### config.mk
export PLATFORM = asap7
export DESIGN_NAME = vce_capture
export DESIGN_NICKNAME = d
export VERILOG_FILES = /design/src/rtl/vce_capture.sv
export SDC_FILE = /design/constraint.sdc
export NUM_CORES = 1
export LEC_CHECK = 0
export ABC_AREA = 0
export BUFFER_PORTS_ARGS = -buffer_cell BUFx2_ASAP7_75t_R
export CORE_MARGIN = 0.5
export CORE_UTILIZATION = 55
export CORNER = BC
export DETAILED_ROUTE_END_ITERATION = 8
export HOLD_SLACK_MARGIN = 3.0
export PLACE_DENSITY_LB_ADDON = 0.3
export SYNTH_ARGS = -nofsm -noshare
export SYNTH_HDL_FRONTEND = slang
export SYNTH_SLANG_ARGS = --single-unit
### constraint.sdc
# times in ps, capacitances in fF
create_clock -name clock -period 280 [get_ports clock]
set_input_delay 42 -clock clock [delete_from_list [all_inputs] [get_ports clock]]
set_output_delay 42 -clock clock [all_outputs]
set_load 3 [all_outputs]
### src/rtl/vce_capture.sv
// vce_capture: samples the VCE pixel stream on clock_en, tracks sync timing and
// emits one registered frame-buffer write per active pixel (RGB333, linear addr).
module vce_capture #(
  parameter int H_START  = 40,
  parameter int H_ACTIVE = 256,
  parameter int V_START  = 14,
  parameter int V_ACTIVE = 240
) (
  input  logic        clock,
  input  logic        reset_N,
  input  logic        clock_en,
  input  logic [2:0]  VIDEO_R,
  input  logic [2:0]  VIDEO_G,
  input  logic [2:0]  VIDEO_B,
  input  logic        HSYNC_n,
  input  logic        VSYNC_n,
  output logic        pix_we,
  output logic [15:0] pix_addr,
  output logic [8:0]  pix_data,
  output logic        frame_start,
  output logic        frame_done,
  output logic        line_short,
  output logic [7:0]  frame_cnt
);

  localparam logic [2:0] S_SEEK   = 3'd0;
  localparam logic [2:0] S_VBLANK = 3'd1;
  localparam logic [2:0] S_HWAIT  = 3'd2;
  localparam logic [2:0] S_ACTIVE = 3'd3;
  localparam logic [2:0] S_HDONE  = 3'd4;
  localparam logic [2:0] S_VDONE  = 3'd5;

  localparam logic [15:0] HS16 = 16'(H_START);
  localparam logic [15:0] HA16 = 16'(H_ACTIVE);
  localparam logic [15:0] VS16 = 16'(V_START);
  localparam logic [15:0] VA16 = 16'(V_ACTIVE);

  logic [2:0]  state;
  logic        hs_q, vs_q;   // sync history, advanced only on pixel strobes
  logic [15:0] x, y;
  logic [15:0] cnt;          // HSYNC edges in VBLANK, pixel delay in HWAIT
  logic        hs_fall, vs_fall, last_y;
  logic [15:0] addr_c;

  assign hs_fall = clock_en & hs_q & ~HSYNC_n;
  assign vs_fall = clock_en & vs_q & ~VSYNC_n;
  assign last_y  = (y == VA16 - 16'd1);
  assign addr_c  = y * HA16 + x;

  // Capture FSM, counters and registered write port; pulses self-clear each clock.
  always_ff @(posedge clock or negedge reset_N) begin
    if (!reset_N) begin
      state       <= S_SEEK;
      hs_q        <= 1'b1;
      vs_q        <= 1'b1;
      x           <= '0;
      y           <= '0;
      cnt         <= '0;
      pix_we      <= 1'b0;
      pix_addr    <= '0;
      pix_data    <= '0;
      frame_start <= 1'b0;
      frame_done  <= 1'b0;
      line_short  <= 1'b0;
      frame_cnt   <= '0;
    end else begin
      pix_we      <= 1'b0;
      frame_start <= 1'b0;
      frame_done  <= 1'b0;
      line_short  <= 1'b0;
      if (clock_en) begin
        hs_q <= HSYNC_n;
        vs_q <= VSYNC_n;
        if (vs_fall) begin
          // VSYNC wins over a coincident HSYNC edge, which is then not counted
          frame_start <= 1'b1;
          x     <= '0;
          y     <= '0;
          cnt   <= '0;
          state <= S_VBLANK;
        end else begin
          case (state)
            S_VBLANK: if (hs_fall) begin
              if (cnt == VS16 - 16'd1) begin
                state <= S_HWAIT;
                cnt   <= '0;
              end else begin
                cnt <= cnt + 16'd1;
              end
            end
            S_HWAIT: begin
              if (hs_fall) begin
                cnt <= '0;                         // restart delay, same line
              end else if (cnt == HS16 - 16'd1) begin
                state <= S_ACTIVE;                 // this strobe is not captured
                cnt   <= '0;
                x     <= '0;
              end else begin
                cnt <= cnt + 16'd1;
              end
            end
            S_ACTIVE: begin
              if (hs_fall) begin
                // line cut short: drop the rest and move to the next line
                line_short <= 1'b1;
                x   <= '0;
                cnt <= '0;
                if (last_y) begin
                  state <= S_VDONE;
                end else begin
                  y     <= y + 16'd1;
                  state <= S_HWAIT;
                end
              end else begin
                pix_we   <= 1'b1;
                pix_addr <= addr_c;
                pix_data <= {VIDEO_R, VIDEO_G, VIDEO_B};
                if (x == HA16 - 16'd1) begin
                  state <= S_HDONE;
                  if (last_y) begin
                    frame_done <= 1'b1;
                    frame_cnt  <= frame_cnt + 8'd1;
                  end
                end else begin
                  x <= x + 16'd1;
                end
              end
            end
            S_HDONE: if (hs_fall) begin
              x   <= '0;
              cnt <= '0;
              if (last_y) begin
                state <= S_VDONE;
              end else begin
                y     <= y + 16'd1;
                state <= S_HWAIT;
              end
            end
            S_SEEK, S_VDONE: ;                     // only a VSYNC edge leaves
            default: state <= S_SEEK;
          endcase
        end
      end
    end
  end

endmodule

### After elaboration in Yosys (flattened, before gate mapping)

Index checks and enable logic that the tools add are counted.

| word-level totals | value |
|---|---|
| memories kept | 0 |
| bits in read-only memories | 0 |
| bits in latches | 0 |
| output and inout bits | 37 |
| bits in registers | 90 |
| memory bits (writable) | 0 |

| operators by class | value |
|---|---|
| add/sub/neg operators | 5 |
| div/mod/pow operators | 0 |
| reduce and logical (&&, ||, !) cells | 13 |
| mux-type cells | 43 |
| bitwise gates (word level) | 8 |
| equal/unequal tests | 19 |
| shifts and indexed selects | 0 |
| multipliers | 0 |
| $lt $le $gt $ge | 0 |

Operators by type and width:

| cell | count |
|---|---|
| $mux 16 | 15 |
| $pmux 16 s3 | 2 |
| $add 16x1->16 const B | 3 |
| $eq 16x8->1 const B | 2 |
| $mux 3 | 9 |
| $add 16x16->16 | 1 |
| $eq 16x4->1 const B | 1 |
| $eq 16x6->1 const B | 1 |
| $mux 1 | 16 |
| $ne 3x3->1 const B | 5 |
| $pmux 3 s5 | 1 |
| $reduce_and 4->1 | 3 |
| $reduce_and 6->1 | 2 |
| $add 8x1->8 const B | 1 |
| $ne 4x4->1 const B | 2 |
| $reduce_and 8->1 | 1 |
| $reduce_bool 4->1 | 2 |
| $eq 3x2->1 const B | 2 |
| $eq 3x3->1 const B | 2 |
| $and 1x1->1 | 4 |
| $ne 2x2->1 const B | 2 |
| $not 1->1 | 4 |
| $reduce_bool 2->1 | 2 |
| $reduce_or 2->1 | 2 |
| 3 further kinds | 3 |

### Depth between registers and ports, before layout

Gate-level depths: netlist (run 1).

| logic depth | value |
|---|---|
| depth in word-level cells | 7 |
| mapped depth | 10 |

### Worst setup path after synthesis (run 1)

OpenSTA, ideal clock, no wires.

| timing | value |
|---|---|
| kind | reg2reg |
| start point | register x[9] |
| end point | register x[13] |
| buffers on the path | 1 |
| data required time | 265.2 ps |
| cell stages (with the launch flop) | 8 |
| data arrival time | 229.7 ps |
| path slack | 35.5 ps |
| path through | DFFASRHQNx1 AND4x1 AND5x1 AND4x1 AOI211x1 BUFx6f NAND2x2 AND3x2 |

| between the ends | value |
|---|---|
| word-level cells in the longest chain between the ends | 5 |
| elaborated cells between the ends (all ways) | 8 |

RTL lines:

| item | RTL line | RTL |
|---|---|---|
| start, declared | 40 | `logic [15:0] x, y;` |
| start signal, assigned | 125 | `x <= x + 16'd1;` |
| $add 16x1->16 | 125 |  |
| $mux 16 | 118 | `if (x == HA16 - 16'd1) begin` |
| $mux 16 | 103 | `if (hs_fall) begin` |
| $pmux 16 s3 | 82 | `case (state)` |
| $mux 16 | 74 | `if (vs_fall) begin` |

Parallel ways exist; a longest one is shown, timed or not. The select of a mux whose other input is x is not followed.
A chain may end at the register's enable or synchronous reset.

### Worst setup path in the final report (run 1)

| timing | value |
|---|---|
| start point | register x[9] |
| end point | register x[7] |

| between the ends | value |
|---|---|
| word-level cells in the longest chain between the ends | 3 |

RTL lines:

| item | RTL line |
|---|---|
| $eq 16x8->1 | 118 |
| $ne 4x4->1 (no line) | -- |
| $reduce_and 6->1 (no line) | -- |

No other way between the ends.

==> impl_metrics.tcl, run 1 <==
set metrics [dict create \
    status "completed" \
    cpPeakStageDelay_ps 64 \
    drv_slew 0 \
    rsz0062_at_grt "false" \
    htree_levels 3 \
    syn_area_per_cell_um2 0.1408 \
    critPathMostFrequentCell "AND4x1" \
    layout.cells.non_filler 790 \
    cts_tree "done" \
    core_um2 137.3 \
    num_antenna_cells 0 \
    start_kind "flip-flop" \
    r2r_cells 7 \
    crit_fanout 27 \
    start_util 0.5690 \
    area_growth_pct 14.35 \
    path_cells "AND4x1 > AND5x1 > AND4x1 > AOI211x1 > BUFx3 > NAND2x1 > OA211x2" \
    hpwl_um 972.2 \
    cts_buffers 9 \
    holdWs_ps 11.32 \
    finalSetupTns_ps 0 \
    core.rowCount 43 \
    fillers 719 \
    grt_pass1_vias 5012 \
    clk_pin_slew_ps 19 \
    postCtsSetupBuffers 0 \
    tightest_slew_ps 115.8 \
    die_y_um 12.92 \
    finalCriticalPeriod_ps 257.5 \
    drv_cap 0 \
    worst_ep_required_time_ps 316 \
    critPathSlowestCell "DFFASRHQNx1" \
    ys_ff_latch 90 \
    yosysSeqAreaShare 0.4367 \
    via_count 5385 \
    die-area_um2 166.8 \
    min_period_over_period 0.9196 \
    grt_max_degree 35 \
    r2r_slack_ps 23 \
    fmax_ghz 3.884 \
    pin_count 51 \
    hp-class "in -> async" \
    ys_warn_count 1 \
    cts_buffer_depth 2 \
    drt-total-wl_um 1326 \
    place_inst 773 \
    rr_startpoint "x[9]" \
    netlist_instances 555 \
    hold_viol_final 0 \
    clock_skew_ps 3.162 \
    slew_headroom 0.6382 \
    place_congestion 0.5387 \
    drc 0 \
    nets 716 \
    wl_per_cell_um 1.678 \
    die_w_um 12.92 \
    avgViaCountPerCell 6.816 \
    grt_pass1_wl_um 2199 \
    timing.rr.end "x[7]" \
    setup_viol 0 \
    worstPathArrival_ps 293 \
    root_buffer "BUFx4" \
    grt_use_total 0.1013 \
    dr.pass1.iters 3 \
    layout-drive-gt1-share 0.3040 \
    worstSetupPathType "reg -> reg" \
    io_buffers 50 \
    irDropWorstVdd_v 0.005526 \
    grt-ovfl-total 0 \
    clock_latency_ps 48 \
    p_leak_nw 46.00 \
    drt_iter0_markers 128 \
    syn_area_um2 78.12 \
    route.antenna.remaining_nets 0 \
    p_per_area_nw_per_um2 17090 \
    critPathCaptureType "flip-flop" \
    synth.distinct_cells 42 \
    clock-sinks 90 \
]
==> cells in the mapped netlist, drive strengths merged <==
library cell	n	area share
AND2	32	0.036
AND3	46	0.053
AND4	11	0.014
AND5	3	0.0045
AO21	37	0.042
AO221	2	0.0037
AO31	4	0.012
AO32	5	0.0075
AOI21	10	0.015
AOI211	1	0.0022
AOI221	1	0.0026
BUF	30	0.034
DFFASRHQN	90	0.44
FA	2	0.0052
INV	75	0.042
MAJ	4	0.0067
NAND2	36	0.043
NAND3	3	0.0062
NOR2	14	0.016
NOR3	4	0.0082
OA21	27	0.035
OA211	13	0.019
OA22	2	0.0037
OA31	2	0.0056
OAI21	18	0.027
OR2	8	0.0090
OR3	32	0.036
OR4	13	0.017
OR5	7	0.011
TIEHI	1	0.00056
XNOR2	15	0.031
XOR2	7	0.014
==> final cells by class <==
cell class / instances / area [um^2] / area share
repair buffers: 75 / 5.919 / 0.06626
well taps: 86 / 2.508 / 0.02807
inverters: 75 / 3.310 / 0.03705
multi-input cells: 359 / 37.98 / 0.4252
tie cells: 90 / 3.937 / 0.04407
clock buffers: 13 / 1.414 / 0.01583
clock inverters: 2 / 0.1458 / 0.001632
flip-flops and latches: 90 / 34.12 / 0.3819
==> per-layer routing <==
layer,global-route usage,wire (um)
M7,0,0
M6,0,0
M5,0.03239,38
M4,0.02011,118
M3,0.2073,679
M2,0.2373,490
==> placed cells by master (no fill, tap or decap), drive strengths merged, types with 3 or more instances in the layout <==
| cell | instances |
|---|---|
| AND2 | 32 |
| AND3 | 46 |
| AND4 | 11 |
| AND5 | 3 |
| AO21 | 37 |
| AO31 | 4 |
| AO32 | 5 |
| AOI21 | 10 |
| BUF | 88 |
| DFFASRHQN | 90 |
| INV | 77 |
| MAJ | 4 |
| NAND2 | 36 |
| NAND3 | 3 |
| NOR2 | 14 |
| NOR3 | 4 |
| OA21 | 27 |
| OA211 | 13 |
| OAI21 | 18 |
| OR2 | 8 |
| OR3 | 32 |
| OR4 | 13 |
| OR5 | 7 |
| TIEHI | 90 |
| XNOR2 | 15 |
| XOR2 | 7 |
==> logic make-up (layout without fill, tap and decap cells) <==
group	Yosys count	after routing	share of synthesized area
AO/OA/AOI/OAI	122	122	0.1754
flip-flops	90	90	0.4367
adder cells (fa/ha/maj)	6	6	0.01194
AND/OR/NAND/NOR	209	209	0.2531
other	1	90	0.0005599
XOR/XNOR	22	22	0.04573
buffers and inverters	105	165	0.07652
==> flip-flops by register name, indices dropped and copies added, names as in the netlist <==
signal,flops
frame_done,1
state,3
vs_q,1
frame_cnt,8
pix_data,9
x,16
hs_q,1
pix_addr,16
line_short,1
frame_start,1
cnt,16
pix_we,1
y,16
==> timing repair <==
item,CTS,global route
hold endpoints to repair,0,2
hold buffers,0,2
gates resized for setup,0,0
==> worst max-delay path by stage <==
stage,start,endpoint,slack [ps],cells after the start
2_1_floorplan,x[9],x[13],36,7
3_3_place_gp,x[9],x[7],31,7
3_5_place_dp,x[9],x[7],28,7
4_1_cts,x[9],x[7],25,7
5_1_grt,x[9],x[7],15,7
6_report,x[9],x[7],23,7
==> power by group <==
part	switching, W	total [W]	internal (W)	leakage, nW
clock	0.000156	0.000278	0.000122	1.17
sequential	0.0000661	0.000558	0.000492	9.61
combinational	0.000383	0.000691	0.000308	35.2
total	0.000605	0.00153	0.000921	46.0
==> worst max-delay path, delay by kind of cell (launching register included) <==
family	cells	cell delay, ps
and+or+nand+nor	4	111
DFF	1	64
buffers and inverters	1	35
AOI/OAI and AO/OA	2	31
==> per-stage QoR <==
| step | area, um^2 | utilization | total power, W | setup slack [ps] |
|---|---|---|---|---|
| global route | 89.33 | 0.6506 | 0.001581 | 14.61 |
| detailed placement | 87.63 | 0.6382 | 0.001258 | 28.12 |
| CTS | 89.19 | 0.6496 | 0.001532 | 24.79 |
| floorplan | 82.01 | - | 0.001132 | 35.50 |
| finish | 89.33 | 0.6506 | 0.001527 | 22.52 |
| global placement | 87.63 | 0.6382 | 0.001248 | 31.19 |
Power figures use the tool's default switching activity.
==> run 2, diff against run 1 <==
--- a/config.mk
+++ b/config.mk
@@ -13,6 +13,7 @@
 export DETAILED_ROUTE_END_ITERATION = 8
 export HOLD_SLACK_MARGIN = 3.0
 export PLACE_DENSITY_LB_ADDON = 0.3
+export REMOVE_ABC_BUFFERS = 1
 export SYNTH_ARGS = -nofsm -noshare
 export SYNTH_HDL_FRONTEND = slang
 export SYNTH_SLANG_ARGS = --single-unit
==> impl_metrics.tcl, run 2 (synthesis results as in run 1) <==
set metrics [dict create \
    core.rowCount 43 \
    start_kind "flip-flop" \
    clock-sinks 90 \
    m2Wirelength_um 486 \
    mostFrequentLayoutCells "90 x DFFASRHQNx1, 90 x TIEHIx1, 74 x INVx1" \
    p_per_area_nw_per_um2 17150 \
    drv_slew 0 \
    die_y_um 12.92 \
    crit_family "simple AND/OR/NAND/NOR gates" \
    place_inst 774 \
    grt-ovfl-total 0 \
    slew_headroom 0.5881 \
    pin_count 51 \
    grt_use_total 0.1032 \
    setup_viol 0 \
    clk_pin_slew_ps 21 \
    status "completed" \
    clock_skew_ps 4.138 \
    dr_wl_m4_um 116 \
    critPathSlowestCell "DFFASRHQNx1" \
    highest_layer "M5" \
    hpwl_um 986.7 \
    drt_iter0_markers 93 \
    layout-drive-gt1-share 0.3059 \
    avgViaCountPerCell 6.890 \
    dr_wl_m3_um 694 \
    layout.cells.non_filler 792 \
    die_w_um 12.92 \
    core_um2 137.3 \
    drv_cap 0 \
    num_antenna_cells 0 \
    cts_tree "done" \
    r2r_cells 7 \
    cts_buffer_depth 2 \
    fillers 721 \
    grt_max_degree 37 \
    critPathBufInv 1 \
    hp-class "in -> async" \
    hold_viol_final 0 \
    via_count 5457 \
    die-area_um2 166.8 \
    drt-total-wl_um 1335 \
    critPathMostFrequentCell "AND4x1" \
    fmax_ghz 3.866 \
    cts_buffers 9 \
    place_worst_setup_slack_ps 27.25 \
    finalCriticalPeriod_ps 258.7 \
    grt_pass1_vias 5116 \
    root_buffer "BUFx4" \
    start_util 0.5690 \
    path_cells "AND4x1 > AND5x1 > AND4x1 > AOI211x1 > BUFx3 > NAND2x1 > OA211x2" \
    worstSetupPathType "reg -> reg" \
    area_growth_pct 14.61 \
    dr.pass1.iters 3 \
    rr_startpoint "x[9]" \
    rsz0062_at_grt "false" \
    drc 0 \
    nets 717 \
    route.antenna.remaining_nets 0 \
    timing.rr.end "x[7]" \
    postCtsSetupBuffers 0 \
    irDropWorstVdd_v 0.006752 \
    fin_ws_ps 21.34 \
    cpPeakStageDelay_ps 64 \
    r2r_slack_ps 21 \
    grt_pass1_wl_um 2248 \
    tightest_slew_ps 131.8 \
    worstPathArrival_ps 296 \
    htree_levels 3 \
    critPathCaptureType "flip-flop" \
    io_buffers 50 \
    place_congestion 0.5326 \
    cts_resized 0 \
    wl_per_cell_um 1.686 \
    hold_buffers 0 \
    p_leak_nw 46.46 \
    worst_ep_required_time_ps 317 \
    clock_latency_ps 50 \
    crit_fanout 27 \
    min_period_over_period 0.9238 \
]
[run 2: changes by cell type in the layout (fill, tap and decap cells not counted)]
| cell | previous run | this run |
|---|---|---|
| BUFx3 | 21 | 22 |
| INVx4 | 0 | 2 |
| BUFx12 | 0 | 1 |
| BUFx2 | 54 | 53 |
| INVx3 | 3 | 2 |
| BUFx8 | 2 | 0 |
| INVx5 | 0 | 2 |
[run 2: worst max path at each step]
stage,startpoint,to,slack [ps],cells after the start
after global routing,state[2],pix_data[2],15,7
after floorplan,state[2],pix_addr[15],-52,7
after global placement,state[2],pix_data[5],32,7
after CTS,state[2],pix_data[1],22,7
after detailed placement,x[9],x[7],27,7
final,x[9],x[7],21,7
[run 2: worst register-to-register path: cells and delay by family (launching register included)]
family          cells  stage delay [ps]
compound gates      2               32
buf+inv             1               35
flops               1               64
simple gates        4              115
[run 2: area by class of cell]
| cell class | count | area, um^2 | area share |
|---|---|---|---|
| timing repair buffer | 76 | 6.007 | 0.06709 |
| tap | 86 | 2.508 | 0.02801 |
| clock inverter | 5 | 0.4520 | 0.005048 |
| clock buffer | 11 | 1.225 | 0.01368 |
| sequential | 90 | 34.12 | 0.3810 |
| inverter | 75 | 3.310 | 0.03696 |
| multi-input combinational | 359 | 37.98 | 0.4242 |
| tie | 90 | 3.937 | 0.04397 |
[run 2: per-stage QoR]
step | hold slack [ps] | util | total power, W | setup TNS [ps] | area, um^2
6_report | 6.454 | 0.6521 | 0.001535 | 0 | 89.54
5_1_grt | 8.862 | 0.6521 | 0.001587 | 0 | 89.54
4_1_cts | 3.302 | 0.6511 | 0.001538 | 0 | 89.39
3_5_place_dp | 39.53 | 0.6388 | 0.001250 | 0 | 87.71
3_3_place_gp | 39.31 | 0.6388 | 0.001239 | 0 | 87.71
2_1_floorplan | 16.21 | - | 0.001096 | -1222 | 79.34
[run 2: report_power, final]
part	internal, W	switching (W)	total, W
Sequential	0.000492	0.0000750	0.000567
Combinational	0.000302	0.000372	0.000674
Clock	0.000118	0.000177	0.000295
Total	0.000912	0.000624	0.00154
[run 2: layer usage]
| layer | global-route usage | vias up |
|---|---|---|
| M3 | 0.2170 | 321 |
| M4 | 0.02253 | 49 |
| M1 | - | 2081 |
| M5 | 0.03188 | 0 |
| M7 | 0 | - |
| M2 | 0.2335 | 3006 |
| M6 | 0 | 0 |
==> run 3, diff against run 2 <==
--- a/config.mk
+++ b/config.mk
@@ -6,7 +6,7 @@
 export NUM_CORES = 1
 export LEC_CHECK = 0
 export ABC_AREA = 0
-export BUFFER_PORTS_ARGS = -buffer_cell BUFx2_ASAP7_75t_R
+export BUFFER_PORTS_ARGS = -buffer_cell BUFx3_ASAP7_75t_R
 export CORE_MARGIN = 0.5
 export CORE_UTILIZATION = 55
 export CORNER = BC
==> constraint.sdc (replaced) <==
# times in ps, capacitances in fF
create_clock -name clock -period 272 [get_ports clock]
set_input_delay 40.8 -clock clock [delete_from_list [all_inputs] [get_ports clock]]
set_output_delay 40.8 -clock clock [all_outputs]
set_load 3 [all_outputs]
==> impl_metrics.tcl, run 3 (synthesis results as in run 1) <==
set metrics [dict create \
    p_per_area_nw_per_um2 17740 \
    io_buffers 50 \
    die_y_um 12.92 \
    critPathSlowestCell "DFFASRHQNx1" \
    grt_pass1_vias 5145 \
    grt_max_degree 55 \
    slew_headroom 0.5638 \
    core.rowCount 43 \
    irDropWorstVdd_v 0.007420 \
    drv_slew 0 \
    start_kind "flip-flop" \
    avgViaCountPerCell 6.883 \
    layout-drive-gt1-share 0.3108 \
    grt-ovfl-total 0 \
    rr_startpoint "y[2]" \
    die_w_um 12.92 \
    drt_iter0_markers 115 \
    clock_latency_ps 49 \
    htree_levels 3 \
    cts_tree "done" \
    drt-total-wl_um 1316 \
    start_util 0.5690 \
    hp-class "in -> async" \
    finalSetupTns_ps 0 \
    fin_area_um2 90.72 \
    route.antenna.remaining_nets 0 \
    cts_resized 0 \
    r2r_slack_ps 21 \
    setup_viol 0 \
    placed_area_um2 88.97 \
    mostFrequentLayoutCells "90 x DFFASRHQNx1, 90 x TIEHIx1, 78 x BUFx3" \
    hpwl_um 990.9 \
    timing.rr.end "frame_cnt[5]" \
    grt_use_total 0.1030 \
    clock-sinks 90 \
    postCtsSetupBuffers 0 \
    worstPathArrival_ps 285 \
    num_antenna_cells 0 \
    drc 0 \
    tightest_slew_ps 139.6 \
    worstSetupPathType "reg -> reg" \
    root_buffer "BUFx4" \
    place_congestion 0.5198 \
    crit_fanout 8 \
    clk_pin_slew_ps 21 \
    worst_ep_required_time_ps 306 \
    nets 723 \
    hold_viol_final 0 \
    wl_per_cell_um 1.651 \
    area_growth_pct 16.12 \
    hold_buffers 2 \
    r2r_cells 6 \
    core_um2 137.3 \
    min_period_over_period 0.9227 \
    finalPower_w 0.001610 \
    pin_count 51 \
    path_cells "OR5x2 > NOR2x2 > NAND2x2 > OR5x1 > OR4x1 > XNOR2x1" \
    grt_pass1_wl_um 2246 \
    die-area_um2 166.8 \
    status "completed" \
    finalCriticalPeriod_ps 251.0 \
    p_leak_nw 48.36 \
    drv_cap 0 \
    cts_buffers 9 \
    rsz0062_at_grt "false" \
    holdWs_ps 6.828 \
    critPathCaptureType "flip-flop" \
    dr.pass1.iters 4 \
    fmax_ghz 3.984 \
    cpPeakStageDelay_ps 63 \
    clock_skew_ps 3.848 \
    cts_buffer_depth 2 \
    via_count 5486 \
]
run 3: cell types whose count changed in the layout (fill, tap and decap cells not counted), sizes merged:
cell  change
BUF       +5
run 3: per-layer routing:
metal  vias up  track usage  wire length, um
M7           -            0                0
M6           2            0                0
M5           2      0.03416               38
M4          41      0.02132               98
M3         267       0.2122              685
M2        3081       0.2374              494
M1        2093            -                -
run 3: through the flow:
| step | util | setup WS, ps | instances |
|---|---|---|---|
| CTS | 0.6607 | 21.94 | 797 |
| floorplan | - | -60.25 | 614 |
| global placement | 0.6480 | 29.56 | 780 |
| global route | 0.6607 | 15.79 | 797 |
| finish | 0.6607 | 21.02 | 797 |
| detailed placement | 0.6480 | 26.26 | 780 |
run 3: final cells by class:
cell class              instances  area, um^2
clock buffers                  10       1.152
clock inverters                 5      0.4520
fillers                       718       46.58
inverters                      75       3.310
multi-input cells             359       37.98
flip-flops and latches         90       34.12
well taps                      86       2.508
tie cells                      90       3.937
repair buffers                 82       7.261
run 3: worst max-delay path, delay by kind of cell, from the launching register on:
kind | cells | cell delay, ps
simple gates | 5 | 162
xor+xnor | 1 | 10
flops | 1 | 63
run 3: worst max-delay path by stage:
stage                     startpoint  cells past startpoint      endpoint
after floorplan             state[2]                      7  pix_addr[15]
after global placement          y[2]                      6  frame_cnt[5]
after detailed placement      cnt[8]                      6       cnt[15]
after CTS                       y[2]                      6  frame_cnt[5]
after global routing            x[9]                      6  frame_cnt[5]
final                           y[2]                      6  frame_cnt[5]
run 3: power by group:
group,switching [W],total (W),internal (W)
registers,0.0000688,0.000575,0.000506
logic,0.000396,0.000742,0.000347
clock network,0.000176,0.000292,0.000117
total,0.000640,0.00161,0.000969
